## src/rtl/mem_pkg.sv

```systemverilog
// Shared widths, register-bank aliases, FSM encoding and request format
// for the memory access controller.
package mem_pkg;

    localparam int ADDR_W = 6;
    localparam int DATA_W = 16;

    localparam logic [ADDR_W-1:0] REG_A = 6'd63;
    localparam logic [ADDR_W-1:0] REG_B = 6'd62;
    localparam logic [ADDR_W-1:0] REG_C = 6'd61;
    localparam logic [ADDR_W-1:0] REG_D = 6'd60;

    typedef enum logic [1:0] {
        IDLE   = 2'd0,
        ACCESS = 2'd1,
        RESP   = 2'd2
    } state_t;

    typedef struct packed {
        logic              we;
        logic [ADDR_W-1:0] addr;
        logic [DATA_W-1:0] wdata;
    } req_t;

endpackage

```

## src/rtl/mem_ctrl_req_fifo.sv

```systemverilog
// Small request queue: DEPTH entries of {we, addr, wdata}, synchronous
// push/pop, head visible combinationally for the controller to latch.
module req_fifo
    import mem_pkg::*;
#(
    parameter int DEPTH = 2
) (
    input  logic clk,
    input  logic reset,
    input  logic push,
    input  req_t push_data,
    input  logic pop,
    output req_t head,
    output logic full,
    output logic empty
);

    localparam int PTR_W = $clog2(DEPTH);
    localparam int CNT_W = PTR_W + 1;

    logic [PTR_W-1:0] wr_ptr_reg;
    logic [PTR_W-1:0] rd_ptr_reg;
    logic [CNT_W-1:0] count_reg;
    req_t             entry_q [DEPTH];
    logic             do_push;
    logic             do_pop;

    // Flags come straight from the registered count so req_ready has no
    // combinational path from the pop side.
    assign full    = (count_reg == CNT_W'(DEPTH));
    assign empty   = (count_reg == '0);
    assign do_push = push && !full;
    assign do_pop  = pop && !empty;
    assign head    = entry_q[rd_ptr_reg];

    generate
        for (genvar gi = 0; gi < DEPTH; gi++) begin : g_entry
            req_t entry_reg;

            always_ff @(posedge clk or posedge reset) begin
                if (reset) begin
                    entry_reg <= '0;
                end else if (do_push && (wr_ptr_reg == PTR_W'(gi))) begin
                    entry_reg <= push_data;
                end
            end

            assign entry_q[gi] = entry_reg;
        end
    endgenerate

    always_ff @(posedge clk or posedge reset) begin
        if (reset) begin
            wr_ptr_reg <= '0;
            rd_ptr_reg <= '0;
            count_reg  <= '0;
        end else begin
            if (do_push) begin
                wr_ptr_reg <= wr_ptr_reg + PTR_W'(1);
            end
            if (do_pop) begin
                rd_ptr_reg <= rd_ptr_reg + PTR_W'(1);
            end
            case ({do_push, do_pop})
                2'b10:   count_reg <= count_reg + CNT_W'(1);
                2'b01:   count_reg <= count_reg - CNT_W'(1);
                default: count_reg <= count_reg;
            endcase
        end
    end

endmodule

```

## src/rtl/mem_ctrl.sv

```systemverilog
// Load/store sequencer in front of the 64x16 RAM: queues core requests,
// drives the RAM pins for one cycle per access and holds load responses.
module mem_ctrl
    import mem_pkg::*;
#(
    parameter int DEPTH = 2
) (
    input  logic              clk,
    input  logic              reset,
    input  logic              req_valid,
    output logic              req_ready,
    input  logic              req_we,
    input  logic [ADDR_W-1:0] req_addr,
    input  logic [DATA_W-1:0] req_wdata,
    output logic              rsp_valid,
    input  logic              rsp_ready,
    output logic [DATA_W-1:0] rsp_data,
    output logic              wr_done,
    output logic              busy,
    output logic              ram_write,
    output logic              ram_read,
    output logic [ADDR_W-1:0] ram_addr,
    output logic [DATA_W-1:0] ram_wdata,
    input  logic [DATA_W-1:0] ram_rdata
);

    state_t            state_reg;
    logic              cmd_we_reg;
    logic [ADDR_W-1:0] ram_addr_reg;
    logic [DATA_W-1:0] ram_wdata_reg;
    logic              ram_write_reg;
    logic              ram_read_reg;
    logic              rsp_valid_reg;
    logic [DATA_W-1:0] rsp_data_reg;
    logic              wr_done_reg;

    req_t push_req;
    req_t head_req;
    logic fifo_full;
    logic fifo_empty;
    logic fifo_pop;

    assign push_req = '{we: req_we, addr: req_addr, wdata: req_wdata};
    assign fifo_pop = (state_reg == IDLE) && !fifo_empty;

    req_fifo #(
        .DEPTH(DEPTH)
    ) u_req_fifo (
        .clk      (clk),
        .reset    (reset),
        .push     (req_valid),
        .push_data(push_req),
        .pop      (fifo_pop),
        .head     (head_req),
        .full     (fifo_full),
        .empty    (fifo_empty)
    );

    // RAM strobes are set on the pop edge so they are high for exactly the
    // ACCESS cycle; addr/wdata are left holding afterwards.
    always_ff @(posedge clk or posedge reset) begin
        if (reset) begin
            state_reg     <= IDLE;
            cmd_we_reg    <= 1'b0;
            ram_addr_reg  <= '0;
            ram_wdata_reg <= '0;
            ram_write_reg <= 1'b0;
            ram_read_reg  <= 1'b0;
            rsp_valid_reg <= 1'b0;
            rsp_data_reg  <= '0;
            wr_done_reg   <= 1'b0;
        end else begin
            wr_done_reg <= 1'b0;
            case (state_reg)
                IDLE: begin
                    if (!fifo_empty) begin
                        cmd_we_reg    <= head_req.we;
                        ram_addr_reg  <= head_req.addr;
                        ram_wdata_reg <= head_req.wdata;
                        ram_write_reg <= head_req.we;
                        ram_read_reg  <= !head_req.we;
                        state_reg     <= ACCESS;
                    end
                end
                ACCESS: begin
                    ram_write_reg <= 1'b0;
                    ram_read_reg  <= 1'b0;
                    if (cmd_we_reg) begin
                        wr_done_reg <= 1'b1;
                        state_reg   <= IDLE;
                    end else begin
                        rsp_data_reg  <= ram_rdata;
                        rsp_valid_reg <= 1'b1;
                        state_reg     <= RESP;
                    end
                end
                RESP: begin
                    if (rsp_ready) begin
                        rsp_valid_reg <= 1'b0;
                        state_reg     <= IDLE;
                    end
                end
                default: begin
                    state_reg <= IDLE;
                end
            endcase
        end
    end

    assign req_ready = !fifo_full;
    assign busy      = !fifo_empty || (state_reg != IDLE);
    assign rsp_valid = rsp_valid_reg;
    assign rsp_data  = rsp_data_reg;
    assign wr_done   = wr_done_reg;
    assign ram_write = ram_write_reg;
    assign ram_read  = ram_read_reg;
    assign ram_addr  = ram_addr_reg;
    assign ram_wdata = ram_wdata_reg;

endmodule
```

## config.mk

```make
export PLATFORM = ihp-sg13g2
export DESIGN_NAME = mem_ctrl
export DESIGN_NICKNAME = d
export VERILOG_FILES = /design/src/rtl/mem_pkg.sv /design/src/rtl/mem_ctrl_req_fifo.sv /design/src/rtl/mem_ctrl.sv
export SDC_FILE = /design/constraint.sdc
export NUM_CORES = 1
export LEC_CHECK = 0
export ABC_AREA = 0
export BUFFER_PORTS_ARGS = -buffer_cell sg13g2_buf_2
export CAP_MARGIN = 40
export CORE_ASPECT_RATIO = 0.8
export CORE_MARGIN = 25
export CORE_UTILIZATION = 43
export CTS_BUF_LIST = sg13g2_buf_8 sg13g2_buf_16
export DETAILED_ROUTE_END_ITERATION = 16
export GPL_TIMING_DRIVEN = 0
export HOLD_SLACK_MARGIN = 0.02
export PLACE_DENSITY_LB_ADDON = 0.3
export SLEW_MARGIN = 20
export SYNTH_ARGS = -nofsm -noshare
export SYNTH_HDL_FRONTEND = slang
export SYNTH_HIERARCHICAL = 1
export SYNTH_SLANG_ARGS = --single-unit
```

## constraint.sdc

```tcl
create_clock -name clk -period 1.2 [get_ports clk]
set_clock_uncertainty 0.1 [all_clocks]
set_input_delay 0.12 -clock clk [delete_from_list [all_inputs] [get_ports clk]]
set_output_delay 0.12 -clock clk [all_outputs]
set_load 0.005 [all_outputs]
```

* Yosys cells after proc, flatten, opt, wreduce, memory -nomap -nowiden *
Cells that the tools add are included.

operators by class
  equal/unequal tests = 8
  mux-type cells = 17
  order comparisons = 1
  reductions and logical operators = 20
  bitwise gates (word level) = 4
  add/subtract/negate cells = 4

operators by type and width
  kind                   number
  $mux W23               3
  $reduce_and A2 Y1      4
  $reduce_bool A2 Y1     4
  $eq A2 B2 Y1 const B   3
  $mux W1                6
  $mux W2                3
  $ne A2 B2 Y1 const B   3
  $pmux W1 S2            3
  $pmux W2 S3            1
  $logic_and A1 B1 Y1    5
  $eq A2 B1 Y1 const B   2
  $logic_not A2 Y1       2
  $pmux W2 S2            1
  $logic_not A1 Y1       3
  $not A1 Y1             3
  $reduce_and A3 Y1      1
  $add A1 B1 Y1 const B  2
  $add A2 B1 Y2 const B  1
  $ge A2 B2 Y1 const B   1
  $not A1 Y2             1
  $sub A2 B1 Y2 const B  1
  $logic_or A1 B1 Y1     1

storage, ports and cells
  word-level logic and storage cells = 72
  bits in registers = 95
  input port bits = 43
  output and inout port bits = 44

* Longest topological paths before layout *
Gate-level depths: netlist of the first run.

  word-level depth = 7
  gate-level depth with buffers = 7
  mapped depth without buffers = 5

* Modules after synthesis *
The synthesis of the first run kept the hierarchy.

modules (own cells, without submodules)
  module    sequential area each (µm²)  cells each  instances  area each (µm²)
  req_fifo  2449.4                      147         1          4024.3
  mem_ctrl  2204.5                      113         1          3251.4

* Worst setup path before layout of the first run *
OpenSTA, ideal clock, no wires.

  path kind = reg2reg
  start point = register u_req_fifo.count_reg[1]
  end point = register u_req_fifo.g_entry[0].entry_reg (netlist bit u_req_fifo/entry_q[33])
  library setup time = 0.122 ns
  path buffers = 1
  period minus slack after synthesis = 1.061 ns
  data required time = 0.978 ns
  path slack = 0.139 ns
  arrival = 0.839 ns
  stages on the path, launching flop included = 5
  cells stage by stage = dfrbpq_1 > nor2b_2 > nor3_2 > buf_8 > mux2_1

between the ends
  word-level cells in the longest chain between the ends = 4

RTL lines
  item                    RTL line                 RTL
  start, declared         mem_ctrl_req_fifo.sv:23  logic [CNT_W-1:0] count_reg;
  start signal, assigned  mem_ctrl_req_fifo.sv:65  2'b10: count_reg <= count_reg + CNT_W'(1);
  start signal, assigned  mem_ctrl_req_fifo.sv:66  2'b01: count_reg <= count_reg - CNT_W'(1);
  start signal, assigned  mem_ctrl_req_fifo.sv:67  default: count_reg <= count_reg;
  $eq A2 B2 Y1            mem_ctrl_req_fifo.sv:30  assign full = (count_reg == CNT_W'(DEPTH));
  via fifo_full           mem_ctrl.sv:39           logic fifo_full;
  $logic_not A1 Y1        mem_ctrl_req_fifo.sv:32  assign do_push = push && !full;
  $logic_and A1 B1 Y1     mem_ctrl_req_fifo.sv:32
  $logic_and A1 B1 Y1     mem_ctrl_req_fifo.sv:43  end else if (do_push && (wr_ptr_reg == PTR_W'(gi))) begin
  end signal, assigned    mem_ctrl_req_fifo.sv:44  entry_reg <= push_data;
  end, declared           mem_ctrl_req_fifo.sv:38  req_t entry_reg;

The timed path passes the listed nets, and every way through them passes these cells.
A chain may end at the register's enable or synchronous reset.

* Final worst setup path of the first run *
  start point = register u_req_fifo.count_reg[0]
  end point = register u_req_fifo.count_reg[1]

between the ends
  word-level cells in the longest chain between the ends = 6
  elaborated cells between the ends (all ways) = 13
  those cells by class = 2 x add/sub; 3 x eq/ne; 1 x mux; 7 x reduce/logical

RTL lines
  item                                               RTL line                 RTL
  $logic_not A2 Y1 (*)                               mem_ctrl_req_fifo.sv:31  assign empty = (count_reg == '0);
  via fifo_empty                                     mem_ctrl.sv:40           logic fifo_empty;
  $logic_not A1 Y1 (*)                               mem_ctrl.sv:44           assign fifo_pop = (state_reg == IDLE) && !fifo_empty;
  $logic_and A1 B1 Y1 (*)                            mem_ctrl.sv:44
  via fifo_pop                                       mem_ctrl.sv:41           logic fifo_pop;
  $logic_and A1 B1 Y1 (*)                            mem_ctrl_req_fifo.sv:33  assign do_pop = pop && !empty;
  $eq A2 B1 Y1 or $eq A2 B2 Y1 (tied branches)       mem_ctrl_req_fifo.sv:64  case ({do_push, do_pop})
  $pmux W2 S2 or $reduce_bool A2 Y1 (tied branches)  --

The timed path passes the listed nets; every way through them passes the cells marked *.

==> out/results.tsv, run 1 <==
metric	value	unit
grt_pass1_wl	20800	um
final_layout_size_suffix_gt1_frac	0.341	
die_h	166	um
critical_path.startpoint_type	flip-flop	
status	finished with violations	
wire_per_inst	31.2	um
antenna_found_initial	0	
ys_ff_latch	95	
clockPowerShare	0.209	
htreeDepth	4	
num_vias	2488	
reg2reg_to	u_req_fifo/count_reg[1]	
layout_setup_ws	0.0548	ns
power_density	1420	nW/um2
synth_area	7280	um2
seq_area_frac_synth	0.640	
grt_setup_unrepaired	no	
antenna_cells	0	
final_nets	481	
pwr-share-comb	0.285	
syn2layout_area_growth	35.0	%
core	16400	um2
finalHoldViolations	0	
switching_share	0.201	
setup_viol	0	
min_path_type	input pin to flip-flop	
cts.sinks	95	
ys_types	21	
p_seq_frac	0.507	
grt_max_degree	17	
reg2reg_slack	0.05	ns
timing.final.max_slew_violations	0	
grt_pass1_vias	2858	
cts.clk_slew.worst_paths	0.03	ns
final_util	0.598	
syn_nets	303	
p_switching	2810	uW
die-area	32500	um2
drcViolationCount	0	
antenna_left	0	
multi_input_area	2320	um2
drv_cap	0	
routed_wl	13700	um
min_period	1.15	ns
grt_util_metal2	0.146	
drt_iter0_markers	107	
cp.arrival	1.20	ns
grt.busiest_layer	Metal2	
grt_util_all_layers	0.0574	
leakagePower	0.510	uW
rr_worst_depth	8	
fmax	873	MHz
nFillCells	784	
path_max_fanout	8	
yosys_warnings	4	
final.period_utilization	0.954	
cts_tree	done	
vias_per_cell	5.69	
synth_area_leaders	dfrbpq_1 64%, mux2_1 24%, mux2_2 3.0%, buf_8 2.6%, o21ai_1 1.4%	
startpoint	u_req_fifo/count_reg[0]	
dp_hpwl	10400	um
drv_fanout	1	
fin_area	9820	um2
cts.path.max_buffers	2	
synth_top_area_cell	dfrbpq_1	
tns	0	ns
row_count	30	
synth_top_area_frac	0.640	
peakVddDrop	12100	uV
avgSynthCellArea	28.0	um2
rr_startpoint	u_req_fifo/count_reg[0]	
dpl_cell_area	8240	um2
grt_use_metal4	0	
worst_slew_pin_slew	0.275	ns
clk_latency	0.29	ns
dp_worst_setup_slack	-0.433	ns
register_area	4660	um2
cts_made_buffers	17	
largest_reg_flops	46	
cp.required	1.26	ns
cts_root_buffer	buf_8	
nWellTaps	0	
intPower	11200	uW
endpoint	u_req_fifo/count_reg[1]	
use_metal3	0.0901	
io_buffers	86	
firstDrtPassIters	4	
globalRouteOverflowTotal	0	
io_pins	87	
gp_congestion	0.483	
path_class	flip-flop to flip-flop	
postSynthCellCount	260	
initial_core_util	0.443	
die_width	195	um
slew_headroom	0.890	
end_kind	flip-flop	
failed_checks	fanout limit	
[cells in the final DEF, fill, tap and decap left out]
cell,instances
nor3_1,2
buf_8,12
buf_1,20
nand2_2,1
dfrbpq_2,3
nor2_1,1
nor2b_1,2
xnor2_1,1
mux2_1,96
nor2_2,2
dfrbpq_1,92
inv_1,9
o21ai_1,11
nor3_2,3
a21oi_1,3
inv_2,2
nor2b_2,1
nand2_1,4
and2_1,1
dlygate4sd3_1,42
buf_4,4
nand2b_1,2
mux2_2,11
buf_16,17
buf_2,93
nand3_1,2
[cell usage after synthesis]
library cell and n:
mux2_1 96, dfrbpq_1 95, mux2_2 11, o21ai_1 11
inv_1 10, buf_8 8, nand2_1 4, a21oi_1 3
buf_1 3, nor3_2 3, nand2b_1 2, nand3_1 2
nor2_1 2, nor2b_1 2, nor3_1 2, and2_1 1
buf_16 1, nand2_2 1, nor2_2 1, nor2b_2 1
xnor2_1 1
[layout make-up]
type	count	area share
clock inverters	1	0.000554
flip-flops and latches	95	0.474
plain buffers	11	0.0257
repair buffers	160	0.182
inverters	10	0.00591
multi-input cells	143	0.236
clock buffers	17	0.0763
[critical path, cell delays in order, from the launching register on]
cell and delay (ns):
dfrbpq_2 0.23, nor2_2 0.08, nor3_2 0.10, buf_8 0.11, buf_8 0.09, buf_8 0.08
nand2b_1 0.07, nand3_1 0.09, o21ai_1 0.06
[how the worst min path moves through the flow]
stage          cells after the start      start                 endpoint
5_1_grt                            4  req_valid    u_req_fifo/wr_ptr_reg
3_3_place_gp                       2  rsp_ready             state_reg[1]
4_1_cts                            4  req_valid  u_req_fifo/count_reg[0]
3_5_place_dp                       2  rsp_ready             state_reg[1]
6_report                           4  req_valid    u_req_fifo/wr_ptr_reg
2_1_floorplan                      1  rsp_ready             state_reg[1]
[per-layer routing]
metal	wire, um	vias up
Metal5	0	-
Metal4	44	0
Metal1	-	1348
Metal2	7820	1130
Metal3	5790	10
[timing repair]
item,4_1_cts,5_1_grt
gates resized for setup,21,5
setup buffers,6,2
hold endpoints to repair,66,1
setup endpoints to repair,76,34
cloned,0,0
hold buffers,41,1
pin swaps,2,2
[cells by family (layout without fill, tap and decap cells)]
| family | count (synthesis) | in the layout | synth area share |
|---|---|---|---|
| buffers and inverters | 22 | 199 | 0.0426 |
| AO/OA/AOI/OAI | 14 | 14 | 0.0175 |
| multiplexers | 107 | 107 | 0.270 |
| flip-flops | 95 | 95 | 0.640 |
| XOR/XNOR | 1 | 1 | 0.00200 |
| AND/OR/NAND/NOR | 21 | 21 | 0.0287 |
[power groups by stage]
stage / registers [uW] / logic, uW / clock network [uW]
floorplan: 6960 / 2650 / 0
global placement: 7050 / 3650 / 0
detailed placement: 7100 / 3810 / 0
CTS: 7070 / 4020 / 2960
global route: 7230 / 4320 / 3080
finish: 7080 / 3970 / 2910
[metrics by stage]
| step | hold WS [ns] | instances | power, uW |
|---|---|---|---|
| 2_1_floorplan | 0.101 | 260 | 9610 |
| 3_3_place_gp | 0.172 | 346 | 10700 |
| 3_5_place_dp | 0.178 | 371 | 10900 |
| 4_1_cts | 0.0292 | 435 | 14100 |
| 5_1_grt | 0.0549 | 437 | 14600 |
| 6_report | 0.0422 | 437 | 14000 |
Power figures use the tool's default switching activity.
==> inputs of run 2 (changes only) <==
--- a/config.mk
+++ b/config.mk
@@ -9,7 +9,6 @@
 export BUFFER_PORTS_ARGS = -buffer_cell sg13g2_buf_2
 export CAP_MARGIN = 40
 export CORE_ASPECT_RATIO = 0.8
-export CORE_MARGIN = 25
 export CORE_UTILIZATION = 43
 export CTS_BUF_LIST = sg13g2_buf_8 sg13g2_buf_16
 export DETAILED_ROUTE_END_ITERATION = 16
==> run 2 against run 1 <==
  * The flow still finishes with violations (fanout limit)
  * Hold slack worse by 0.013 ns
  * First-iteration DRC count is 13% lower
  * Routed wire length is 4.5% lower
  * Largest power group unchanged
==> out/results.tsv, run 2 (synthesis results as in run 1) <==
metric	value	unit	change
worst_slew_pin_slew	0.254	ns	was 0.275 ns
initial_core_util	0.443		unchanged
nFillCells	774		was 784
timing.final.max_slew_violations	0		unchanged
io_buffers	86		unchanged
cts_root_buffer	buf_8		unchanged
globalRouteOverflowTotal	0		unchanged
hold_slack	0.0293	ns	was 0.0422 ns
slew_headroom	0.899		was 0.890
status	finished with violations		unchanged
drv_fanout	1		unchanged
path_class	flip-flop to flip-flop		unchanged
metal4RoutedLength	69	um	was 44 um
grt_setup_unrepaired	no		unchanged
cts.path.max_buffers	2		unchanged
cts_tree	done		unchanged
failed_checks	fanout limit		unchanged
top_layer	Metal4		unchanged
grt_util_all_layers	0.0656		was 0.0574
wl_metal2	7270	um	was 7820 um
syn2layout_area_growth	34.7	%	was 35.0%
die_width	180	um	was 195 um
final.period_utilization	0.962		was 0.954
register_area	4660	um2	about the same
routed_wl	13000	um	was 13700 um
power_density	1420	nW/um2	about the same
nWellTaps	0		unchanged
min_path_type	input pin to flip-flop		unchanged
antenna_cells	0		unchanged
stdcell_count	437		unchanged
wl_metal3	5710	um	was 5790 um
fmax	866	MHz	was 873 MHz
core	16400	um2	unchanged
drv_cap	0		unchanged
leakagePower	0.514	uW	was 0.510 uW
wire_per_inst	29.9	um	was 31.2 um
antenna_left	0		unchanged
grt_pass1_wl	20100	um	was 20800 um
row_count	30		unchanged
end_kind	flip-flop		unchanged
setup_viol	0		unchanged
die-area	27300	um2	was 32500 um2
critical_path.startpoint_type	flip-flop		unchanged
final_common_cell	mux2_1		unchanged
antenna_found_initial	0		unchanged
place_inst	371		unchanged
finalHoldViolations	0		unchanged
firstDrtPassIters	4		unchanged
reg2reg_slack	0.05	ns	about the same
cp.arrival	1.23	ns	was 1.20 ns
gp_congestion	0.482		was 0.483
drcViolationCount	0		unchanged
cp.required	1.27	ns	was 1.26 ns
die_h	151	um	was 166 um
largest_reg_flops	46		unchanged
final_layout_size_suffix_gt1_frac	0.339		was 0.341
drt_iter0_markers	93		was 107
cts.sinks	95		unchanged
multi_input_area	2320	um2	unchanged
peakVddDrop	9540	uV	was 12100 uV
vias_per_cell	5.70		was 5.69
min_period	1.15	ns	about the same
final_nets	481		unchanged
grt_max_degree	17		unchanged
io_pins	87		unchanged
cts.clk_slew.worst_paths	0.03	ns	about the same
path_max_fanout	8		unchanged
htreeDepth	4		unchanged
final_cell_mix	96 x mux2_1, 93 x dfrbpq_1, 92 x buf_2		was 96 x mux2_1, 93 x buf_2, 92 x dfrbpq_1
cts_made_buffers	17		unchanged
clk_latency	0.29	ns	about the same
grt_pass1_vias	2814		was 2858
num_vias	2492		was 2488
dp_hpwl	9570	um	was 10400 um
run 2: power breakdown:
part	total, uW	switching, uW	internal, uW
sequential	7080	569	6510
combinational	3910	1290	2620
clock	2920	919	2000
run 2: cell type report:
class	instances	share of cell area
plain buffers	11	0.0257
clock buffers	17	0.0765
flip-flops and latches	95	0.475
inverters	10	0.00592
repair buffers	160	0.180
multi-input cells	143	0.236
clock inverters	1	0.000555
run 2: worst paths after layout:
kind | start | to | cells past startpoint
max | u_req_fifo/count_reg[1] | u_req_fifo/entry_q[3] | 6
min | req_valid | u_req_fifo/count_reg[0] | 4
max reg2reg | u_req_fifo/count_reg[1] | u_req_fifo/entry_q[3] | 6
min reg2reg | cmd_we_reg | wr_done | 2
max in group asynchronous | reset | u_req_fifo/entry_q[14] | 6
min in group asynchronous | reset | u_req_fifo/wr_ptr_reg | 3
run 2: critical path, stage by stage, from the launching register on:
cell	delay (ns)
dfrbpq_2	0.21
nor2b_2	0.12
nor3_2	0.11
buf_2	0.11
buf_8	0.08
buf_4	0.13
mux2_1	0.18
run 2: what timing repair did:
| action | in CTS | in global routing |
|---|---|---|
| setup buffers | 4 | 5 |
| setup endpoints to repair | 66 | 42 |
| hold buffers | 41 | 0 |
| pin swaps | 2 | 1 |
| gates resized for setup | 19 | 5 |
| gates cloned | 0 | 0 |
| hold endpoints to repair | 66 | 0 |
run 2: layer usage:
layer	up-vias	track usage
Metal5	-	0
Metal4	0	0
Metal2	1128	0.166
Metal1	1342	-
Metal3	22	0.103
run 2: stage by stage:
step                      cell area, um2  setup TNS (ns)  setup slack, ns  utilization  total power (uW)
after floorplan                     7280               0            0.139            -              9610
after global placement              8060          -0.977          -0.0495        0.490             10700
after CTS                           9750               0         0.000115        0.593             14000
after global routing                9800               0         0.000775        0.596             14500
final                               9800               0           0.0452        0.596             13900
after detailed placement            8240          -16.89           -0.355        0.501             10900
